[src/rtl/jcap_pkg.sv]
`default_nettype none
// +----------------------------------------------------------------------+
// | jcap_pkg : shared types, widths and helpers for the capture block    |
// | Rev 1.0                                                              |
// +----------------------------------------------------------------------+
package jcap_pkg;

    localparam int BYTES_W = 20;

    typedef enum logic [2:0] {
        ST_IDLE      = 3'd0,
        ST_WAIT_SOF  = 3'd1,
        ST_PASS      = 3'd2,
        ST_WAIT_JPEG = 3'd3,
        ST_DONE      = 3'd4
    } jcap_state_t;

    function automatic logic [2:0] popcount4(input logic [3:0] k);
        return {2'b00, k[0]} + {2'b00, k[1]} + {2'b00, k[2]} + {2'b00, k[3]};
    endfunction

endpackage
`default_nettype wire

[src/rtl/jcap_ctrl_if.sv]
`default_nettype none
// +----------------------------------------------------------------------+
// | jcap_ctrl_if : register, pixel, encoder and status bundle            |
// | Rev 1.0                                                              |
// +----------------------------------------------------------------------+
interface jcap_ctrl_if
    import jcap_pkg::*;
#(
    parameter int XW    = 10,
    parameter int YW    = 10,
    parameter int PIX_W = 24
);
    logic               start_capture;
    logic [XW-1:0]      x_size_m1;
    logic [YW-1:0]      y_size_m1;
    logic               s_tvalid;
    logic               s_tready;
    logic [PIX_W-1:0]   s_tdata;
    logic               s_tuser;
    logic               s_tlast;
    logic               m_tvalid;
    logic               m_tready;
    logic [PIX_W-1:0]   m_tdata;
    logic               m_tuser;
    logic               m_tlast;
    logic               j_tvalid;
    logic               j_tready;
    logic               j_tlast;
    logic [3:0]         j_tkeep;
    logic               image_valid;
    logic [BYTES_W-1:0] image_size;
    logic               size_error;

    modport slave (
        input  start_capture, x_size_m1, y_size_m1,
        input  s_tvalid, s_tdata, s_tuser, s_tlast, m_tready,
        input  j_tvalid, j_tready, j_tlast, j_tkeep,
        output s_tready, m_tvalid, m_tdata, m_tuser, m_tlast,
        output image_valid, image_size, size_error
    );

    modport master (
        output start_capture, x_size_m1, y_size_m1,
        output s_tvalid, s_tdata, s_tuser, s_tlast, m_tready,
        output j_tvalid, j_tready, j_tlast, j_tkeep,
        input  s_tready, m_tvalid, m_tdata, m_tuser, m_tlast,
        input  image_valid, image_size, size_error
    );
endinterface
`default_nettype wire

[src/rtl/jcap_bytecnt.sv]
`default_nettype none
// +----------------------------------------------------------------------+
// | jcap_bytecnt : saturating accumulator of compressed-byte enables     |
// | Rev 1.0                                                              |
// +----------------------------------------------------------------------+
module jcap_bytecnt
    import jcap_pkg::*;
(
    input  wire logic               clk,
    input  wire logic               reset,
    input  wire logic               clear_i,
    input  wire logic               en_i,
    input  wire logic [3:0]         keep_i,
    output logic      [BYTES_W-1:0] count_o
);
    localparam int SUM_W = BYTES_W + 1;

    logic [BYTES_W-1:0] count_q;
    logic [BYTES_W-1:0] count_d;
    logic [SUM_W-1:0]   sum;

    always_comb begin
        sum     = {1'b0, count_q} + SUM_W'(popcount4(keep_i));
        count_d = count_q;
        if (clear_i) begin
            count_d = '0;
        end else if (en_i) begin
            // carry out of the top bit means we passed the all-ones ceiling
            count_d = sum[BYTES_W] ? '1 : sum[BYTES_W-1:0];
        end
    end

    always_ff @(posedge clk) begin
        if (reset) begin
            count_q <= '0;
        end else begin
            count_q <= count_d;
        end
    end

    assign count_o = count_q;

endmodule
`default_nettype wire

[src/rtl/jcap_ctrl.sv]
`default_nettype none
// +----------------------------------------------------------------------+
// | jcap_ctrl : gates one sensor frame into the encoder, sizes the output|
// | Rev 1.0                                                              |
// +----------------------------------------------------------------------+
module jcap_ctrl
    import jcap_pkg::*;
#(
    parameter int SENSOR_X_SIZE = 720,
    parameter int SENSOR_Y_SIZE = 720,
    parameter int PIX_W         = 24
)(
    input  wire logic  clk,
    input  wire logic  reset,
    jcap_ctrl_if.slave bus
);
    localparam int XW = $clog2(SENSOR_X_SIZE);
    localparam int YW = $clog2(SENSOR_Y_SIZE);

    jcap_state_t     state_q, state_d;
    logic [XW-1:0]   x_q, x_d, xm_q, xm_d;
    logic [YW-1:0]   y_q, y_d, ym_q, ym_d;
    logic            err_q, err_d;
    logic            jseen_q, jseen_d;
    logic            sready;
    logic            mvalid;
    logic [PIX_W-1:0] pix;

    logic start_ok;
    logic sof;
    logic pix_hs;
    logic x_end;
    logic y_end;
    logic j_fire;
    logic j_end;

    assign start_ok = bus.start_capture && (state_q == ST_IDLE || state_q == ST_DONE);
    assign sof      = bus.s_tvalid && bus.s_tuser;
    assign pix_hs   = bus.s_tvalid && bus.m_tready;
    assign x_end    = (x_q == xm_q);
    assign y_end    = (y_q == ym_q);
    assign j_fire   = bus.j_tvalid && bus.j_tready &&
                      (state_q == ST_PASS || state_q == ST_WAIT_JPEG);
    assign j_end    = j_fire && bus.j_tlast;

    always_comb begin
        state_d = state_q;
        x_d     = x_q;
        y_d     = y_q;
        xm_d    = xm_q;
        ym_d    = ym_q;
        err_d   = err_q;
        jseen_d = jseen_q || j_end;
        sready  = 1'b1;
        mvalid  = 1'b0;

        if (start_ok) begin
            xm_d    = bus.x_size_m1;
            ym_d    = bus.y_size_m1;
            x_d     = '0;
            y_d     = '0;
            err_d   = 1'b0;
            jseen_d = 1'b0;
        end

        case (state_q)
            ST_IDLE, ST_DONE: begin
                if (start_ok) state_d = ST_WAIT_SOF;
            end
            ST_WAIT_SOF: begin
                // hold the SOF beat upstream so it becomes the first forwarded pixel
                sready = !sof;
                if (sof) state_d = ST_PASS;
            end
            ST_PASS: begin
                mvalid = bus.s_tvalid;
                sready = bus.m_tready;
                if (pix_hs) begin
                    if (bus.s_tlast != x_end) err_d = 1'b1;
                    if (x_end) begin
                        x_d = '0;
                        y_d = y_q + 1'b1;
                    end else begin
                        x_d = x_q + 1'b1;
                    end
                    if (x_end && y_end) begin
                        state_d = (jseen_q || j_end) ? ST_DONE : ST_WAIT_JPEG;
                    end
                end
            end
            ST_WAIT_JPEG: begin
                if (j_end) state_d = ST_DONE;
            end
            default: state_d = ST_IDLE;
        endcase
    end

    always_ff @(posedge clk) begin
        if (reset) begin
            state_q <= ST_IDLE;
            x_q     <= '0;
            y_q     <= '0;
            xm_q    <= '0;
            ym_q    <= '0;
            err_q   <= 1'b0;
            jseen_q <= 1'b0;
        end else begin
            state_q <= state_d;
            x_q     <= x_d;
            y_q     <= y_d;
            xm_q    <= xm_d;
            ym_q    <= ym_d;
            err_q   <= err_d;
            jseen_q <= jseen_d;
        end
    end

    jcap_bytecnt u_bytecnt (
        .clk     (clk),
        .reset   (reset),
        .clear_i (start_ok),
        .en_i    (j_fire),
        .keep_i  (bus.j_tkeep),
        .count_o (bus.image_size)
    );

    assign pix             = bus.s_tdata;
    assign bus.m_tdata     = pix;
    assign bus.m_tuser     = bus.s_tuser;
    assign bus.m_tlast     = bus.s_tlast;
    assign bus.m_tvalid    = mvalid;
    assign bus.s_tready    = sready;
    assign bus.image_valid = (state_q == ST_DONE);
    assign bus.size_error  = err_q;

endmodule
`default_nettype wire

[src/flat_wrapper.sv]
// flat-port wrapper written by rule: the top's interface ports become plain ports
module jcap_ctrl_flat import jcap_pkg::*;
#(
    parameter int SENSOR_X_SIZE = 720,
    parameter int SENSOR_Y_SIZE = 720,
    parameter int PIX_W         = 24
)
  (clk, reset, bus_start_capture, bus_x_size_m1, bus_y_size_m1, bus_s_tvalid, bus_s_tdata, bus_s_tuser, bus_s_tlast, bus_m_tready, bus_j_tvalid, bus_j_tready, bus_j_tlast, bus_j_tkeep, bus_s_tready, bus_m_tvalid, bus_m_tdata, bus_m_tuser, bus_m_tlast, bus_image_valid, bus_image_size, bus_size_error);
  jcap_ctrl_if #(.XW((10)), .YW((10)), .PIX_W(PIX_W)) bus_i ();
  input  wire logic clk;
  input  wire logic reset;
  input wire logic [$bits(bus_i.start_capture)-1:0] bus_start_capture;
  input wire logic [$bits(bus_i.x_size_m1)-1:0] bus_x_size_m1;
  input wire logic [$bits(bus_i.y_size_m1)-1:0] bus_y_size_m1;
  input wire logic [$bits(bus_i.s_tvalid)-1:0] bus_s_tvalid;
  input wire logic [$bits(bus_i.s_tdata)-1:0] bus_s_tdata;
  input wire logic [$bits(bus_i.s_tuser)-1:0] bus_s_tuser;
  input wire logic [$bits(bus_i.s_tlast)-1:0] bus_s_tlast;
  input wire logic [$bits(bus_i.m_tready)-1:0] bus_m_tready;
  input wire logic [$bits(bus_i.j_tvalid)-1:0] bus_j_tvalid;
  input wire logic [$bits(bus_i.j_tready)-1:0] bus_j_tready;
  input wire logic [$bits(bus_i.j_tlast)-1:0] bus_j_tlast;
  input wire logic [$bits(bus_i.j_tkeep)-1:0] bus_j_tkeep;
  output wire logic [$bits(bus_i.s_tready)-1:0] bus_s_tready;
  output wire logic [$bits(bus_i.m_tvalid)-1:0] bus_m_tvalid;
  output wire logic [$bits(bus_i.m_tdata)-1:0] bus_m_tdata;
  output wire logic [$bits(bus_i.m_tuser)-1:0] bus_m_tuser;
  output wire logic [$bits(bus_i.m_tlast)-1:0] bus_m_tlast;
  output wire logic [$bits(bus_i.image_valid)-1:0] bus_image_valid;
  output wire logic [$bits(bus_i.image_size)-1:0] bus_image_size;
  output wire logic [$bits(bus_i.size_error)-1:0] bus_size_error;
  assign bus_i.start_capture = bus_start_capture;
  assign bus_i.x_size_m1 = bus_x_size_m1;
  assign bus_i.y_size_m1 = bus_y_size_m1;
  assign bus_i.s_tvalid = bus_s_tvalid;
  assign bus_i.s_tdata = bus_s_tdata;
  assign bus_i.s_tuser = bus_s_tuser;
  assign bus_i.s_tlast = bus_s_tlast;
  assign bus_i.m_tready = bus_m_tready;
  assign bus_i.j_tvalid = bus_j_tvalid;
  assign bus_i.j_tready = bus_j_tready;
  assign bus_i.j_tlast = bus_j_tlast;
  assign bus_i.j_tkeep = bus_j_tkeep;
  assign bus_s_tready = bus_i.s_tready;
  assign bus_m_tvalid = bus_i.m_tvalid;
  assign bus_m_tdata = bus_i.m_tdata;
  assign bus_m_tuser = bus_i.m_tuser;
  assign bus_m_tlast = bus_i.m_tlast;
  assign bus_image_valid = bus_i.image_valid;
  assign bus_image_size = bus_i.image_size;
  assign bus_size_error = bus_i.size_error;
  jcap_ctrl #(.SENSOR_X_SIZE(SENSOR_X_SIZE), .SENSOR_Y_SIZE(SENSOR_Y_SIZE), .PIX_W(PIX_W)) u_core (.clk(clk), .reset(reset), .bus(bus_i));
endmodule
[config.mk]
export PLATFORM = asap7
export DESIGN_NAME = jcap_ctrl_flat
export DESIGN_NICKNAME = d
export VERILOG_FILES = /design/src/rtl/jcap_pkg.sv /design/src/rtl/jcap_ctrl_if.sv /design/src/rtl/jcap_bytecnt.sv /design/src/rtl/jcap_ctrl.sv /design/src/flat_wrapper.sv
export SDC_FILE = /design/constraint.sdc
export NUM_CORES = 1
export LEC_CHECK = 0
export BUFFER_PORTS_ARGS = -buffer_cell BUFx2_ASAP7_75t_R
export CAP_MARGIN = 30
export CORE_MARGIN = 2.5
export CORE_UTILIZATION = 50
export CORNER = TC
export CTS_CLUSTER_SIZE = 14
export DETAILED_ROUTE_END_ITERATION = 8
export MAX_ROUTING_LAYER = M5
export PLACE_DENSITY = 0.76
export SYNTH_ARGS = -nofsm -noshare
export SYNTH_HDL_FRONTEND = slang
export SYNTH_HIERARCHICAL = 1
export SYNTH_MINIMUM_KEEP_SIZE = 0
export SYNTH_SLANG_ARGS = --single-unit
export TNS_END_PERCENT = 5
[constraint.sdc]
# times in ps, capacitances in fF
create_clock -name clk -period 910 [get_ports clk]
set_clock_uncertainty 5 [all_clocks]
set_input_delay 45.5 -clock clk [delete_from_list [all_inputs] [get_ports clk]]
set_output_delay 45.5 -clock clk [all_outputs]
set_load 2 [all_outputs]
==> results.toml, run 1 <==
[sta]
worst_slew_pin_slew_ps = 187
maxSlewHeadroom = 0.417
finalMaxSlewViolations = 0
tns_ps = 0
fin_ws_ps = 487
fmax_mhz = 2360
finalWorstPathRequiredPeriod_ps = 423
setup_violations = 0
fin_crit_sh = 0.465
finalHoldViolCount = 0
rsz0062_at_grt = "false"

[finish]
fill_cells = 602
fin_cells = 561
post-route-util = 0.561
nNetsFinal = 540
n_antenna_cell = 0
area_growth_pct = 8.74
final_cell_area_sq_um = 63.5
drive_above_1_share = 0.402

[yosys]
syn_avg_cell_area_sq_um = 0.127
synth_top_area_cell = "DFFHQNx1"
synth.most_common_cell = "DFFHQNx1"
synth_flop_cell = "DFFHQNx1"
synthCells = 458
synth.net_count = 519
async_flop_share = 0
yosys.area.top_type_share = 0.325
synth-seq-area-share = 0.325
synth_warnings = 34
netlist_top_cells_area = "DFFHQNx1 32%, XNOR2x2 7.4%, BUFx2 5.1%"
yosysUniqueCellTypes = 41
synth_common_cells = "65 x DFFHQNx1, 58 x INVx1, 41 x BUFx2, 29 x NAND2x1, 27 x XNOR2x2"
synth.cell_area_sq_um = 58.4
ys_seq_elements = 65

[power]
p_per_area_mw_per_mm2 = 4520
ir_drop_mv = 1.98
p_sw_mw = 0.0862
internal-power_mw = 0.200
combinationalPowerShare = 0.310
leakagePower_nw = 57.5
power_frac_clock = 0.297
switching_share = 0.301
seq_power_share = 0.393

[hold_path]
hold_path_end = "u_core/ym_q[9]$_SDFFE_PP0P_"
min_path_type = "input port to register"
hold_depth = 2
min-delay-start = "bus_y_size_m1[9]"

[critical_path]
start_kind = "register"
worstPathBufferInverterCount = 1
end_kind = "register"
path_cells = "INVx1 > AND4x1 > NAND2x2 > OR5x1 > OR3x2 > NOR2x2 > OA21x2"
cpPeakStageDelay_ps = 88
crit_arrival_ps = 468
r2r_slack_ps = 487
crit_type = "register to register"
cp_top_family = "simple AND/OR/NAND/NOR gates"
cp.required_ps = 955
worstRegToRegCells = 7
r2r-start = "u_core/state_q[1]$_SDFFE_PP0P_"
crit_fanout = 16
timing.rr.end = "u_core/u_bytecnt/count_o[5]$_SDFFE_PP0P_"
slowest_stage = "DFFHQNx1"

[clock_network]
numCtsBuffers = 9
cts_tree = "done"
hold_buffers = 0
ctsLongestPathBuffers = 2
path_clk_slew_ps = 22
clk_root_buffer_cell = "BUFx4"
cts_htree_levels = 3
cts_resized = 0
clk_latency_ps = 63
cts_setup_buffers = 0
cts_sinks = 65

[placed_design]
dp_cells = 546
dp_hpwl_microns = 844
port_buffers = 59
place_congestion = 0.575
place_area_sq_um = 61.0
place_ws_ps = 441

[drt]
drt_iter0_markers = 115
routedWlPerCell_microns = 1.94
wl_m3_microns = 488
first_pass_iters = 4
route.m4.wl_microns = 110
drt_wl_total_mm = 1.09
num_vias = 3932
wl_m2_microns = 434
vias_per_cell = 7.01
antenna_left = 0
drcViolationCount = 0

[grt]
first_global_vias = 3662
grt_max_degree = 43
grt_pass1_wl_mm = 1.72
grt_usage = 0.0680
overflow = 0

[floorplan]
die-area_sq_um = 250
die_w_microns = 15.8
ioPinCount = 108
die_y_microns = 15.8
initial_core_util = 0.516
coreArea_sq_um = 113
rows = 39

[run]
maxCapViolations = 0

[status]
outcome = "complete, no violations"
-- worst max-delay path by stage --
stage / from / end / cells after the start
after floorplan: bus_j_tkeep[1] / u_core/u_bytecnt/count_o[10]$_SDFFE_PP0P_ / 11
after CTS: u_core/state_q[1]$_SDFFE_PP0P_ / u_core/u_bytecnt/count_o[5]$_SDFFE_PP0P_ / 7
after detailed placement: bus_j_tkeep[1] / u_core/u_bytecnt/count_o[5]$_SDFFE_PP0P_ / 10
final: u_core/state_q[1]$_SDFFE_PP0P_ / u_core/u_bytecnt/count_o[5]$_SDFFE_PP0P_ / 7
after global placement: bus_j_tkeep[1] / u_core/u_bytecnt/count_o[1]$_SDFFE_PP0P_ / 10
after global routing: u_core/state_q[1]$_SDFFE_PP0P_ / u_core/u_bytecnt/count_o[5]$_SDFFE_PP0P_ / 7
-- metrics by stage --
stage | hold WS, ps | power, mW
finish | 7.23 | 0.287
global route | 2.02 | 0.295
CTS | 6.16 | 0.287
detailed placement | 52.1 | 0.205
global placement | 51.5 | 0.204
floorplan | 49.1 | 0.197
-- routing by layer --
metal  GRT usage  part of all wire  up-vias
M5        0.0206             0.051        0
M6             -                 0        0
M3        0.0944              0.45      164
M4        0.0297              0.10       79
M1             -                 -     1575
M2         0.112              0.40     2114
M7             -                 0        -
-- flip-flops by register name (all words and copies together) (netlist names) --
signal and cells:
u_core/ym_q 10, u_core/u_bytecnt/count_o 20, u_core/x_q 10, u_core/state_q 3, u_core/y_q 10, u_core/bus.size_error 1, u_core/jseen_q 1, u_core/xm_q 10
-- placed cells by master (no fill, tap or decap), types with 17 or more instances in the layout --
master	netlist	layout
BUFx2	41	59
DFFHQNx1	65	65
INVx1	58	58
NAND2x1	29	29
OA211x2	24	24
OA21x2	23	23
OAI21x1	17	17
OR3x1	24	24
OR4x1	21	21
XNOR2x2	27	27
-- logic make-up (layout without fill, tap and decap cells) --
kind of cell	count (synthesis)	count (layout)	synth area share
AOI/OAI and AO/OA	91	91	0.179
xor gates and xnor gates	46	46	0.127
adders and majority gates	4	4	0.0127
buffers and inverters	108	133	0.113
DFF	65	65	0.325
and+or+nand+nor	144	144	0.244
-- power groups by stage --
| stage | sequential (mW) | clock (mW) | combinational (mW) |
|---|---|---|---|
| after CTS | 0.113 | 0.0856 | 0.0890 |
| after global routing | 0.114 | 0.0885 | 0.0927 |
| after global placement | 0.116 | 0 | 0.0878 |
| after detailed placement | 0.116 | 0 | 0.0887 |
| final | 0.113 | 0.0851 | 0.0889 |
| after floorplan | 0.113 | 0 | 0.0840 |
-- final cells by class --
cell class	count	area, sq um	share of cell area
flip-flops and latches	65	19.0	0.299
repair buffers	60	4.39	0.0691
clock buffers	14	2.41	0.0379
well taps	78	2.27	0.0358
inverters	58	2.54	0.0400
clock inverters	1	0.0729	0.00115
multi-input cells	285	32.8	0.517
No activity file was read; power rests on OpenSTA's default activity.
==> run 2, diff against run 1 <==
--- a/config.mk
+++ b/config.mk
@@ -13,7 +13,7 @@
 export CTS_CLUSTER_SIZE = 14
 export DETAILED_ROUTE_END_ITERATION = 8
 export MAX_ROUTING_LAYER = M5
-export PLACE_DENSITY = 0.76
+export PLACE_DENSITY = 0.79
 export SYNTH_ARGS = -nofsm -noshare
 export SYNTH_HDL_FRONTEND = slang
 export SYNTH_HIERARCHICAL = 1
==> constraint.sdc (replaced) <==
# times in ps, capacitances in fF
create_clock -name clk -period 345 [get_ports clk]
set_clock_uncertainty 5 [all_clocks]
set_input_delay 17.25 -clock clk [delete_from_list [all_inputs] [get_ports clk]]
set_output_delay 17.25 -clock clk [all_outputs]
set_load 2 [all_outputs]
==> run 2 against run 1 <==
The flow now finishes with violations (negative setup slack). Die area is the same. Via count grew 9.1%. Sequential power grew to 2.6 times the previous value. Total power grew to 2.6 times the previous value. First-iteration DRC count shrank 6.1%. Highest routed layer unchanged.
==> results.toml, run 2 (same netlist as run 1, synthesis figures left out) <==
[status]
outcome = "finished with violations"
violations = "negative setup slack"

[sta]
fin_ws_ps = -8.89
worst_hold_slack_ps = 1.25
finalHoldViolCount = 0
maxSlewHeadroom = 0.556
fin_crit_sh = 1.03
worst_slew_pin_slew_ps = 142
tns_ps = -23.5
rsz0062_at_grt = "true"
finalWorstPathRequiredPeriod_ps = 354
setup_violations = 7
finalMaxSlewViolations = 0
fmax_mhz = 2830

[drt]
drt_wl_total_mm = 1.20
num_vias = 4288
drcViolationCount = 0
vias_per_cell = 6.83
routedWlPerCell_microns = 1.90
first_pass_iters = 4
antenna_left = 0
drt_iter0_markers = 108

[floorplan]
die-area_sq_um = 250
ioPinCount = 108
rows = 39
coreArea_sq_um = 113
die_y_microns = 15.8
initial_core_util = 0.516
die_w_microns = 15.8

[critical_path]
slowest_stage = "OR5x1"
path_cells = "INVx2 > FAx1 > FAx1 > NAND2x2 > OR5x1 > BUFx6f > OR4x2 > XNOR2x2 > OA21x2"
cp_top_family = "simple AND/OR/NAND/NOR gates"
start_kind = "register"
r2r-start = "u_core/u_bytecnt/count_o[0]$_SDFFE_PP0P_"
crit_arrival_ps = 400
cpPeakStageDelay_ps = 61
timing.rr.end = "u_core/u_bytecnt/count_o[9]$_SDFFE_PP0P_"
crit_type = "register to register"
cp_common_cell = "FAx1"
cp.required_ps = 391
end_kind = "register"
crit_fanout = 5
r2r_slack_ps = -9
worstRegToRegCells = 9
worstPathBufferInverterCount = 2

[finish]
largest_reg_flops = 20
final_common_cell = "BUFx2"
final_cell_area_sq_um = 68.7
area_growth_pct = 17.6
fin_cells = 628
post-route-util = 0.607
final_cell_mix = "101 x BUFx2, 65 x DFFHQNx1, 54 x INVx1"
n_antenna_cell = 0
nNetsFinal = 606
fill_cells = 581
drive_above_1_share = 0.482

[power]
p_per_area_mw_per_mm2 = 10700
ir_drop_mv = 5.05
combinationalPowerShare = 0.359
p_sw_mw = 0.235
seq_power_share = 0.392
fin_total_pwr_mw = 0.737
power_frac_clock = 0.249
switching_share = 0.319
leakagePower_nw = 64.6
internal-power_mw = 0.502

[run]
maxCapViolations = 0

[clock_network]
clk_latency_ps = 63
clk_root_buffer_cell = "BUFx4"
path_clk_slew_ps = 22
cts_tree = "done"
cts_sinks = 65
cts_htree_levels = 3
numCtsBuffers = 9
ctsLongestPathBuffers = 2

[grt]
grt_usage = 0.0752
overflow = 0
grt_pass1_wl_mm = 1.89
grt_max_degree = 41
first_global_vias = 4022

[hold_path]
min-delay-start = "bus_start_capture"
hold_depth = 5
hold_path_end = "u_core/state_q[2]$_SDFFE_PP0P_"
min_path_type = "input port to register"

[placed_design]
place_area_sq_um = 63.6
place_congestion = 0.581
dp_hpwl_microns = 911
dp_cells = 570
port_buffers = 59
place_ws_ps = -62.7
[run 2: layer usage]
layer	wire, microns	vias up	track usage
M7	0	-	-
M6	0	0	-
M5	63	0	0.0227
M4	135	91	0.0306
M3	550	205	0.108
M2	445	2283	0.122
M1	-	1709	-
[run 2: worst max path at each step]
stage / end / slack (ps) / depth (start not counted) / start
finish: u_core/u_bytecnt/count_o[9]$_SDFFE_PP0P_ / -9 / 9 / u_core/u_bytecnt/count_o[0]$_SDFFE_PP0P_
floorplan: u_core/u_bytecnt/count_o[10]$_SDFFE_PP0P_ / -37 / 11 / bus_j_tkeep[1]
global route: u_core/u_bytecnt/count_o[9]$_SDFFE_PP0P_ / -20 / 9 / u_core/u_bytecnt/count_o[0]$_SDFFE_PP0P_
global placement: u_core/u_bytecnt/count_o[9]$_SDFFE_PP0P_ / -57 / 12 / bus_j_tkeep[0]
CTS: u_core/u_bytecnt/count_o[9]$_SDFFE_PP0P_ / -16 / 9 / u_core/u_bytecnt/count_o[0]$_SDFFE_PP0P_
detailed placement: u_core/u_bytecnt/count_o[9]$_SDFFE_PP0P_ / -63 / 12 / bus_j_tkeep[1]
[run 2: power by group through the flow]
stage               clock network, mW  logic (mW)  registers [mW]
CTS                             0.184       0.263           0.289
global route                    0.192       0.277           0.291
detailed placement                  0       0.255           0.298
global placement                    0       0.252           0.298
finish                          0.183       0.265           0.289
floorplan                           0       0.222           0.297
[run 2: repair_timing]
item,in CTS,in global routing
setup endpoints to repair,18,20
pin swaps,10,12
hold buffers,40,1
endpoints found under the hold margin,21,1
gates cloned,0,0
gates resized for setup,1,0
setup buffers,0,1
[run 2: worst reg2reg max path, delay by kind of cell, from the launching register on]
| family | cells | stage delay [ps] |
|---|---|---|
| buffers and inverters | 2 | 41 |
| adders and majority gates | 2 | 71 |
| and+or+nand+nor | 3 | 121 |
| xor gates and xnor gates | 1 | 30 |
| DFF | 1 | 55 |
| AOI/OAI and AO/OA | 1 | 20 |
[run 2: area by class of cell]
cell class	instances	area (sq um)	share of cell area
multi-input cells	285	32.8	0.478
inverters	58	2.99	0.0435
well taps	78	2.27	0.0331
flip-flops and latches	65	19.0	0.276
repair buffers	126	9.62	0.140
clock inverters	3	0.219	0.00319
clock buffers	13	1.75	0.0255
